--- config.mk ---
export PLATFORM = asap7
export DESIGN_NAME = dual_core_bus_arbiter
export DESIGN_NICKNAME = d
export VERILOG_FILES = /design/src/rtl/dual_core_bus_arbiter.sv
export SDC_FILE = /design/constraint.sdc
export NUM_CORES = 1
export LEC_CHECK = 0
export ABC_AREA = 1
export BUFFER_PORTS_ARGS = -buffer_cell BUFx4_ASAP7_75t_R
export CAP_MARGIN = 20
export CORE_AREA = 1 1 7.9 8.8
export CORNER = TC
export DETAILED_ROUTE_END_ITERATION = 8
export DIE_AREA = 0 0 8.9 9.8
export PLACE_DENSITY = 0.85
export SETUP_SLACK_MARGIN = 30.0
export SLEW_MARGIN = 15
export SYNTH_ARGS = -nofsm -noshare
export SYNTH_HDL_FRONTEND = slang
export SYNTH_SLANG_ARGS = --single-unit
--- constraint.sdc ---
# times in ps, capacitances in fF
create_clock -name clk -period 290 [get_ports clk]
set_input_delay 0 -clock clk [delete_from_list [all_inputs] [get_ports clk]]
set_output_delay 0 -clock clk [all_outputs]
set_load 5 [all_outputs]
--- src/rtl/dual_core_bus_arbiter.sv ---
// dual_core_bus_arbiter
//   Shares the single gpiomem port between core0 and core1. Grants are
//   round-robin on ties, tenure is bounded by MAX_HOLD while the other core
//   is waiting, and every change of owner passes through a one-cycle TURN
//   gap during which nothing is driven onto the memory port.
//
//   Handshake: a core raises reqN and holds it for its whole transaction
//   sequence; gntN is high on exactly the cycles that core owns the port,
//   and each such cycle with rwN=1 is a write that lands in gpiomem. gntN
//   low means the core's addr/wdata/rw are ignored and rdataN reads 0.
//
// Ports
//   clk, reset            clock, asynchronous active-low reset
//   req0/addr0/wdata0/rw0 core0 request, address, write data, 1=write
//   gnt0/rdata0           core0 grant (state decode), read data
//   req1/addr1/wdata1/rw1 core1 request, address, write data, 1=write
//   gnt1/rdata1           core1 grant (state decode), read data
//   ram_addr/ram_wdata    memory address / write data (owner's, else held)
//   ram_rw                memory write strobe, 0 whenever nobody owns
//   ram_rdata             memory read data
//   owner                 00 none, 01 core0, 10 core1
//   fsm_state             arbiter state for observation (IDLE/GNT0/GNT1/TURN)
//
//   CNT_W must satisfy 2**CNT_W > MAX_HOLD so the preemption compare is
//   reachable before the tenure counter saturates.

module dual_core_bus_arbiter #(
    parameter int ADDR_W   = 9,
    parameter int DATA_W   = 8,
    parameter int MAX_HOLD = 16,
    parameter int CNT_W    = 5
) (
    input  logic              clk,
    input  logic              reset,
    input  logic              req0,
    input  logic [ADDR_W-1:0] addr0,
    input  logic [DATA_W-1:0] wdata0,
    input  logic              rw0,
    output logic              gnt0,
    output logic [DATA_W-1:0] rdata0,
    input  logic              req1,
    input  logic [ADDR_W-1:0] addr1,
    input  logic [DATA_W-1:0] wdata1,
    input  logic              rw1,
    output logic              gnt1,
    output logic [DATA_W-1:0] rdata1,
    output logic [ADDR_W-1:0] ram_addr,
    output logic [DATA_W-1:0] ram_wdata,
    output logic              ram_rw,
    input  logic [DATA_W-1:0] ram_rdata,
    output logic [1:0]        owner,
    output logic [1:0]        fsm_state
);

    typedef enum logic [1:0] {
        IDLE = 2'd0,
        GNT0 = 2'd1,
        GNT1 = 2'd2,
        TURN = 2'd3
    } state_t;

    localparam bit              PREEMPT_EN = (MAX_HOLD != 0);
    // Tenure ends after MAX_HOLD grant cycles: the counter reads 0 on the
    // first grant cycle, so the last allowed cycle shows MAX_HOLD-1.
    localparam logic [CNT_W-1:0] HOLD_LAST = CNT_W'((MAX_HOLD == 0) ? 0 : MAX_HOLD - 1);
    localparam logic [CNT_W-1:0] CNT_MAX   = '1;

    state_t            state_q, state_d;
    logic              last_owner_q, last_owner_d;  // 0 = core0, 1 = core1
    logic [CNT_W-1:0]  hold_cnt_q, hold_cnt_d;
    logic [CNT_W-1:0]  hold_cnt_inc;
    logic [ADDR_W-1:0] addr_hold_q;
    logic [DATA_W-1:0] wdata_hold_q;
    logic              preempt0, preempt1;

    assign hold_cnt_inc = (hold_cnt_q == CNT_MAX) ? hold_cnt_q : hold_cnt_q + CNT_W'(1);
    assign preempt0     = PREEMPT_EN && (hold_cnt_q == HOLD_LAST) && req1;
    assign preempt1     = PREEMPT_EN && (hold_cnt_q == HOLD_LAST) && req0;
    assign fsm_state    = state_q;

    // Next-state, tenure counter and round-robin pointer.
    always_comb begin
        state_d      = state_q;
        last_owner_d = last_owner_q;
        hold_cnt_d   = '0;
        case (state_q)
            IDLE, TURN: begin
                if (req0 && req1) begin
                    state_d = last_owner_q ? GNT0 : GNT1;
                end else if (req0) begin
                    state_d = GNT0;
                end else if (req1) begin
                    state_d = GNT1;
                end else begin
                    state_d = IDLE;
                end
            end
            GNT0: begin
                hold_cnt_d = hold_cnt_inc;
                // Release and preemption both lead to TURN with the same
                // bookkeeping, so one branch covers either cause.
                if (!req0 || preempt0) begin
                    state_d      = TURN;
                    last_owner_d = 1'b0;
                    hold_cnt_d   = '0;
                end
            end
            GNT1: begin
                hold_cnt_d = hold_cnt_inc;
                if (!req1 || preempt1) begin
                    state_d      = TURN;
                    last_owner_d = 1'b1;
                    hold_cnt_d   = '0;
                end
            end
            default: state_d = IDLE;
        endcase
    end

    always_ff @(posedge clk or negedge reset) begin
        if (!reset) begin
            state_q      <= IDLE;
            last_owner_q <= 1'b1;
            hold_cnt_q   <= '0;
            addr_hold_q  <= '0;
            wdata_hold_q <= '0;
        end else begin
            state_q      <= state_d;
            last_owner_q <= last_owner_d;
            hold_cnt_q   <= hold_cnt_d;
            // Remember the last owner's address/data so the memory port
            // stays stable through TURN and IDLE.
            if (state_q == GNT0 || state_q == GNT1) begin
                addr_hold_q  <= ram_addr;
                wdata_hold_q <= ram_wdata;
            end
        end
    end

    // Port mux: only the owner reaches gpiomem and only the owner sees data.
    always_comb begin
        gnt0      = (state_q == GNT0);
        gnt1      = (state_q == GNT1);
        owner     = {gnt1, gnt0};
        ram_addr  = addr_hold_q;
        ram_wdata = wdata_hold_q;
        ram_rw    = 1'b0;
        rdata0    = '0;
        rdata1    = '0;
        case (state_q)
            GNT0: begin
                ram_addr  = addr0;
                ram_wdata = wdata0;
                ram_rw    = rw0;
                rdata0    = ram_rdata;
            end
            GNT1: begin
                ram_addr  = addr1;
                ram_wdata = wdata1;
                ram_rw    = rw1;
                rdata1    = ram_rdata;
            end
            default: ;
        endcase
    end

endmodule

--- asap7_excerpts/config.mk ---
# Excerpt of asap7/config.mk
# The design's config.mk overrides what is set with ?=.
export DONT_USE_CELLS          = *x1p*_ASAP7* *xp*_ASAP7*
export DONT_USE_CELLS          += SDF* ICG*
export PLACE_DENSITY ?= 0.60
export MIN_ROUTING_LAYER       ?= M2
export MIN_CLK_ROUTING_LAYER   ?= M4
export MAX_ROUTING_LAYER       ?= M7
--- asap7_excerpts/tech.lef ---
# Excerpt of asap7/lef/asap7_tech_1x_201209.lef
LAYER M2
  TYPE ROUTING ;
  DIRECTION HORIZONTAL ;
  WIDTH 0.018 ;
  PITCH 0.045 0.036 ;
END M2
LAYER M3
  TYPE ROUTING ;
  DIRECTION VERTICAL ;
  PITCH 0.036 ;
  WIDTH 0.018 ;
END M3
LAYER M4
  TYPE ROUTING ;
  DIRECTION HORIZONTAL ;
  PITCH 0.048 ;
  WIDTH 0.024 ;
END M4
LAYER M5
  TYPE ROUTING ;
  DIRECTION VERTICAL ;
  PITCH 0.048 ;
  WIDTH 0.024 ;
END M5
LAYER M6
  TYPE ROUTING ;
  DIRECTION HORIZONTAL ;
  PITCH 0.064 ;
  WIDTH 0.032 ;
END M6
LAYER M7
  TYPE ROUTING ;
  DIRECTION VERTICAL ;
  PITCH 0.064 ;
  WIDTH 0.032 ;
  TYPE ROUTING ;
  DIRECTION VERTICAL ;
END M7
# Excerpt of asap7/lef/asap7sc7p5t_28_R_1x_220121a.lef
SITE asap7sc7p5t
  CLASS CORE ;
  SIZE 0.054 BY 0.270 ;
END asap7sc7p5t
--- asap7_excerpts/setRC.tcl ---
# Excerpt of asap7/setRC.tcl
# kohm/um and fF/um, for estimates until the routed wires are extracted.
set_layer_rc -layer M2 -resistance 4.62311E-02 -capacitance 1.84542E-01
set_layer_rc -layer M3 -resistance 3.63251E-02 -capacitance 1.53955E-01
set_layer_rc -layer M4 -resistance 2.03083E-02 -capacitance 1.89434E-01
set_layer_rc -layer M5 -resistance 1.93005E-02 -capacitance 1.71593E-01
set_layer_rc -layer M6 -resistance 1.18619E-02 -capacitance 1.76146E-01
set_layer_rc -layer M7 -resistance 1.25311E-02 -capacitance 1.47030E-01
set_wire_rc -signal -resistance 3.23151E-02 -capacitance 1.73323E-01
set_wire_rc -clock -resistance 5.13971E-02 -capacitance 1.44549E-01
--- asap7_excerpts/cells.lib ---
/* An excerpt, not the whole library; the values are those that the flow read. It holds, for a
   selection of cell families, the type with the most total area after synthesis. Some cells of the
   worst setup path after layout are included. Some of that path's arcs have their delay table, with
   only the index points near the path's slews and loads. Units and nominal conditions, the same in
   each file, are given once. Everything else is left out. */
/* asap7/lib/NLDM/asap7sc7p5t_AO_RVT_TT_nldm_211120.lib.gz */
library (asap7sc7p5t_AO_RVT_TT_nldm_211120) {
  delay_model : table_lookup;
  capacitive_load_unit (1,ff);
  leakage_power_unit : "1pW";
  time_unit : "1ps";
  voltage_unit : "1V";
  nom_temperature : 25;
  nom_voltage : 0.7;
  operating_conditions (PVT_0P7V_25C) {
    process : 1;
    temperature : 25;
    voltage : 0.7;
  }
  cell (AOI21x1_ASAP7_75t_R) {
    area : 0.11664;
    leakage_power () {
      value : 126.959;
    }
    pin (Y) {
      direction : output;
      function : "(!A1 * !B) + (!A2 * !B)";
      max_capacitance : 23.04;
    }
    pin (A1) {
      direction : input;
      capacitance : 1.11252;
    }
    pin (A2) {
      direction : input;
      capacitance : 0.963289;
    }
    pin (B) {
      direction : input;
      capacitance : 1.13437;
    }
  }
}
/* asap7/lib/NLDM/asap7sc7p5t_INVBUF_RVT_TT_nldm_220122.lib.gz */
library (asap7sc7p5t_INVBUF_RVT_TT_nldm_211120) {
  lu_table_template (delay_template_7x7_x1) {
    variable_1 : input_net_transition;
    variable_2 : total_output_net_capacitance;
  }
  cell (BUFx6f_ASAP7_75t_R) {
    area : 0.1458;
    pin (Y) {
      direction : output;
      function : "A";
      max_capacitance : 184.32;
      timing () {
        related_pin : "A";
        timing_sense : positive_unate;
        timing_type : combinational;
        cell_fall (delay_template_7x7_x1) {
          index_1 ("10, 20, 40, 80");
          index_2 ("2.88, 5.76, 11.52");
          values ( \
            "17.6858, 19.9362, 23.7036", \
            "21.2604, 23.4789, 27.2467", \
            "27.2737, 29.6023, 33.501", \
            "35.5785, 38.1133, 42.1747" \
          );
        }
      }
    }
    pin (A) {
      direction : input;
      capacitance : 1.20287;
    }
  }
  cell (INVx8_ASAP7_75t_R) {
    area : 0.1458;
    pin (Y) {
      direction : output;
      function : "!A";
      max_capacitance : 368.64;
      timing () {
        related_pin : "A";
        timing_sense : negative_unate;
        timing_type : combinational;
        cell_rise (delay_template_7x7_x1) {
          index_1 ("5, 10, 20");
          index_2 ("11.52, 23.04");
          values ( \
            "9.82916, 15.739", \
            "11.6337, 17.5289", \
            "15.2391, 21.3323" \
          );
        }
      }
    }
    pin (A) {
      direction : input;
      capacitance : 4.61057;
    }
  }
}
/* asap7/lib/NLDM/asap7sc7p5t_SEQ_RVT_TT_nldm_220123.lib */
library (asap7sc7p5t_SEQ_RVT_TT_nldm_220123) {
  lu_table_template (delay_template_7x7) {
    variable_1 : input_net_transition;
    variable_2 : total_output_net_capacitance;
  }
  cell (DFFASRHQNx1_ASAP7_75t_R) {
    area : 0.37908;
    leakage_power () {
      value : 288.555;
    }
    pin (QN) {
      direction : output;
      function : "IQN";
      max_capacitance : 46.08;
      timing () {
        related_pin : "CLK";
        timing_sense : non_unate;
        timing_type : rising_edge;
        cell_fall (delay_template_7x7) {
          index_1 ("40, 80, 160");
          index_2 ("0.72, 1.44, 2.88, 5.76");
          values ( \
            "63.0432, 68.8819, 77.9739, 91.4094", \
            "71.2421, 77.1001, 86.1947, 99.6339", \
            "82.509, 88.3227, 97.4044, 110.844" \
          );
        }
      }
    }
    pin (CLK) {
      direction : input;
      capacitance : 0.462899;
    }
    pin (D) {
      direction : input;
      capacitance : 0.561679;
    }
    pin (RESETN) {
      direction : input;
      capacitance : 0.73979;
    }
    pin (SETN) {
      direction : input;
      capacitance : 1.07945;
    }
    ff (IQN,IQNN) {
      clear : "!SETN";
      clocked_on : "CLK";
      next_state : "!D";
      preset : "!RESETN";
    }
  }
}
/* asap7/lib/NLDM/asap7sc7p5t_SIMPLE_RVT_TT_nldm_211120.lib.gz */
library (asap7sc7p5t_SIMPLE_RVT_TT_nldm_211120) {
  lu_table_template (delay_template_7x7_x1) {
    variable_1 : input_net_transition;
    variable_2 : total_output_net_capacitance;
  }
  cell (AND3x1_ASAP7_75t_R) {
    area : 0.08748;
    leakage_power () {
      value : 100.76;
    }
    pin (Y) {
      direction : output;
      function : "(A * B * C)";
      max_capacitance : 46.08;
    }
    pin (A) {
      direction : input;
      capacitance : 0.589755;
    }
    pin (B) {
      direction : input;
      capacitance : 0.553015;
    }
    pin (C) {
      direction : input;
      capacitance : 0.55229;
    }
  }
  cell (NOR2x2_ASAP7_75t_R) {
    area : 0.1458;
    leakage_power () {
      value : 164.126;
    }
    pin (Y) {
      direction : output;
      function : "(!A * !B)";
      max_capacitance : 92.16;
      timing () {
        related_pin : "A";
        timing_sense : negative_unate;
        timing_type : combinational;
        cell_fall (delay_template_7x7_x1) {
          index_1 ("20, 40");
          index_2 ("2.88, 5.76");
          values ( \
            "16.426, 21.2654", \
            "21.9103, 27.9938" \
          );
        }
      }
    }
    pin (A) {
      direction : input;
      capacitance : 1.93079;
    }
    pin (B) {
      direction : input;
      capacitance : 2.05083;
    }
  }
  cell (OR3x1_ASAP7_75t_R) {
    area : 0.08748;
    leakage_power () {
      value : 98.7865;
    }
    pin (Y) {
      direction : output;
      function : "(A) + (B) + (C)";
      max_capacitance : 46.08;
      timing () {
        related_pin : "B";
        timing_sense : positive_unate;
        timing_type : combinational;
        cell_fall (delay_template_7x7_x1) {
          index_1 ("10, 20, 40");
          index_2 ("0.72, 1.44, 2.88");
          values ( \
            "28.5706, 32.1562, 38.094", \
            "30.9661, 34.5532, 40.4876", \
            "35.4464, 39.0772, 45.0603" \
          );
        }
      }
    }
    pin (A) {
      direction : input;
      capacitance : 0.591509;
    }
    pin (B) {
      direction : input;
      capacitance : 0.553062;
    }
    pin (C) {
      direction : input;
      capacitance : 0.553348;
    }
  }
}
* Cells and area after synthesis, for the excerpt's cell types
** Instances and area
- DFFASRHQNx1 :: number 25, area of all instances 9.477 um2
- AND3x1 :: number 50, area of all instances 4.374 um2
- OR3x1 :: number 34, area of all instances 2.974 um2
- NOR2x2 :: number 12, area of all instances 1.750 um2
- AOI21x1 :: number 8, area of all instances 0.933 um2
- INVx8 :: number 1, area of all instances 0.146 um2
- types not in the excerpt (16) :: number 56, area of all instances 5.205 um2
- total :: number 186, area of all instances 24.859 um2

* Slew, load and delay along the final worst setup path
With extracted wires. A load is pins plus wire; the timer also models wire resistance, so a delay can differ from the table's value at that load.
** Start of the path
- Path kind :: reg2out
- Launch clock arrival :: 50.8 ps
** Arcs
- DFFASRHQNx1 :: timing arc CLK -> QN, transitions rise -> fall, input wire delay 0.0 ps, input transition 42.7 ps, load 2.34 fF, arc delay 75.0 ps
- BUFx3 :: timing arc A -> Y, transitions fall -> fall, input wire delay 0.2 ps, input transition 35.0 ps, load 2.80 fF, arc delay 28.8 ps
- NOR2x2 :: timing arc A -> Y, transitions fall -> rise, input wire delay 0.2 ps, input transition 11.9 ps, load 3.08 fF, arc delay 14.6 ps
- NOR2x2 :: timing arc A -> Y, transitions rise -> fall, input wire delay 0.4 ps, input transition 20.4 ps, load 5.15 fF, arc delay 20.1 ps
- BUFx6f :: timing arc A -> Y, transitions fall -> fall, input wire delay 0.3 ps, input transition 24.8 ps, load 9.59 fF, arc delay 26.7 ps
- INVx8 :: timing arc A -> Y, transitions fall -> rise, input wire delay 1.4 ps, input transition 17.9 ps, load 11.69 fF, arc delay 13.8 ps
- NOR2x2 :: timing arc B -> Y, transitions rise -> fall, input wire delay 0.9 ps, input transition 18.9 ps, load 1.34 fF, arc delay 11.3 ps
- OR3x1 :: timing arc B -> Y, transitions fall -> fall, input wire delay 0.1 ps, input transition 15.7 ps, load 1.64 fF, arc delay 34.3 ps
- BUFx6f :: timing arc A -> Y, transitions fall -> fall, input wire delay 0.2 ps, input transition 18.5 ps, load 5.12 fF, arc delay 22.2 ps
** End of the path
- Arrival :: 301.9 ps
- Required time :: 290.0 ps
- Setup slack :: -11.9 ps

==> reports/metrics.yaml <==
gp_congestion: 0.525
maxSlewViolCount: 0
first_pass_iters: 4
dp.cells: 344
seq_area_frac_synth: 0.381
synth_top_cell_by_area: "DFFASRHQNx1"
r2r_cells: 10
syn_to_final_growth_pct: 70.4
dp_hpwl_um: 466
htreeDepth: 1
grtUsageTotal: 0.106
clk_latency_ps: 51
nets: 399
rows: 28
drc: 0
grt_pass1_vias: 2467
timing.rr.end: "wdata_hold_q[1]$_DFFE_PN0P_"
io_pins: 88
fin_worst_skew_ps: 4.40
via_count: 2548
hold_path.class: "in2reg"
grt_max_degree: 29
post-route-util: 0.817
clockPowerShare: 0.036
wire_per_inst_um: 1.87
fmax_mhz: 3310
finalHoldViolations: 0
setup_ws_ps: -11.9
tightest_slew_ps: 112
cp.required_ps: 290
die_area_sq_um: 87.2
grt_setup_unrepaired: "yes"
outcome: "finished with violations"
clockRootBuffer: "BUFx2"
intPower_uw: 681
yosysMostFrequentCell: "AND3x1"
cts_buffers: 3
vias_per_cell: 6.28
num_antenna_cells: 0
comb_power_share: 0.805
synth-seq-cells: 25
core_sq_um: 51.8
wl_m3_um: 374
violations: "setup timing"
routed_wl_um: 760
multi_input_area_sq_um: 13.8
start_util: 0.479
switchingPower_uw: 587
setup_tns_ps: -97.8
timing.rr.start: "fsm_state[0]$_DFFE_PN0P_"
max_slew_margin: 0.651
synthDistinctLibCells: 22
antenna_left: 0
path_max_fanout: 5
instances_no_fill: 406
r2r_slack_ps: 35
yosys_warnings: 1
drive_above_1_share: 0.526
dieHeight_um: 9.80
worst-setup-path-type: "reg2out"
clockBufferDepth: 2
drtIter0Drc: 52
finalSetupViolCount: 14
power_leakage_uw: 0.0363
fin_crit_sh: 1.04
endpoint_kind: "output port"
m2Wirelength_um: 231
numPortBuffers: 87
clkSinkCount: 25
die_width_um: 8.90
peakVddDrop_uv: 7840
syn_area_sq_um: 24.9
placed_area_sq_um: 35.5
min_period_ps: 302
total_power_uw: 1270
syn_avg_cell_area_sq_um: 0.134
worstHoldPathCells: 5
netlist.area_leader.share: 0.381
seqPwrFrac: 0.159
p_sw_frac: 0.463
synth_cells: 186
grt_pass1_wl_um: 1160
async_reset_ff_frac: 1.00
hold_path_end: "fsm_state[1]$_DFFE_PN0P_"
clk_pin_slew_ps: 43
hp-start: "req1"
cts_tree: "done"
ys_top_cells_by_area: "DFFASRHQNx1, AND3x1, OR3x1, NOR2x2, NOR2x1"
pwr_density_cell_nw_per_um2: 29900
ys_top_cells_by_count: "AND3x1, OR3x1, DFFASRHQNx1"
maxCapViolCount: 0
grt_overflow_total: 0
finalInstanceArea_sq_um: 42.4
wl_m4_um: 105
worst_ep_arrival_time_ps: 302
ys.flop_type: "DFFASRHQNx1"
startpoint_type: "flop"
fillCellCount: 205
seqCellArea_sq_um: 9.48
critical path, cell delays in order (launching register included):
cell	delay, ps
DFFASRHQNx1	75
BUFx3	29
NOR2x2	15
NOR2x2	20
BUFx6f	27
INVx8	14
NOR2x2	11
OR3x1	34
BUFx6f	22
flip-flops by register name, indices dropped and copies added (netlist names):
register,cells
last_owner_q,1
wdata_hold_q,8
addr_hold_q,9
hold_cnt_q,5
fsm_state,2
power by group through the flow:
| stage | registers [uW] | clock network, uW | logic (uW) |
|---|---|---|---|
| final | 202 | 45.4 | 1020 |
| after global routing | 204 | 48.2 | 1050 |
| after CTS | 199 | 45.1 | 990 |
| after detailed placement | 205 | 0 | 743 |
| after global placement | 204 | 0 | 738 |
| after floorplan | 196 | 0 | 571 |
area by class of cell:
type	count	area share
well taps	56	0.0385
clock buffers	4	0.00688
repair inverters	3	0.00757
inverters	10	0.0155
flip-flops and latches	25	0.224
repair buffers	147	0.357
tie cells	25	0.0258
multi-input cells	136	0.326
routing by layer:
layer | vias to the layer above | global-route usage | part of all wire
M1 | 937 | - | -
M2 | 1298 | 0.211 | 0.30
M3 | 255 | 0.214 | 0.49
M4 | 58 | 0.0456 | 0.14
M5 | 0 | 0.0460 | 0.064
M6 | 0 | 0 | 0
M7 | - | 0 | 0
worst max path at each step:
| stage | start | to | slack (ps) | cells past startpoint |
|---|---|---|---|---|
| after floorplan | fsm_state[0]$_DFFE_PN0P_ | ram_addr[0] | 40 | 8 |
| after global placement | fsm_state[0]$_DFFE_PN0P_ | ram_wdata[3] | -0.6 | 7 |
| after detailed placement | fsm_state[0]$_DFFE_PN0P_ | ram_wdata[4] | -4 | 7 |
| after CTS | fsm_state[0]$_DFFE_PN0P_ | ram_wdata[3] | -3 | 9 |
| after global routing | fsm_state[0]$_DFFE_PN0P_ | ram_wdata[7] | -19 | 8 |
| final | fsm_state[0]$_DFFE_PN0P_ | ram_wdata[7] | -12 | 8 |
through the flow:
step	hold WS, ps	setup WS [ps]
floorplan	-26.7	39.9
global placement	13.4	-0.616
detailed placement	13.7	-4.33
CTS	0.529	-2.59
global route	5.20	-19.3
finish	5.35	-11.9
cells in the final DEF, fill, tap and decap left out, drive strengths merged:
cell type    n
NOR2        26
TIEHI       25
AND3        50
OR3         34
OA21         1
INV         13
AOI21        8
XOR2         1
NAND3        3
BUF        151
AO21         2
NAND2        4
XNOR2        1
AND2         3
OAI21        2
DFFASRHQN   25
AO22         1
cells by family (layout without fill, tap and decap cells):
family,Yosys count,after routing,share of synthesized area
AO/OA/AOI/OAI,14,14,0.0633
other,1,25,0.00176
buffers and inverters,24,164,0.0815
flip-flops,25,25,0.381
XOR/XNOR,2,2,0.0129
AND/OR/NAND/NOR,120,120,0.459
timing repair:
| action | CTS | global route |
|---|---|---|
| resized for setup | 53 | 9 |
| hold buffers | 38 | 1 |
| hold endpoints to repair | 45 | 1 |
| setup buffers | 14 | 2 |
| cloned | 3 | 0 |
| pin swaps | 5 | 5 |
| endpoints found under the setup margin | 49 | 37 |
Note: power is estimated with default switching activity, not from simulation.
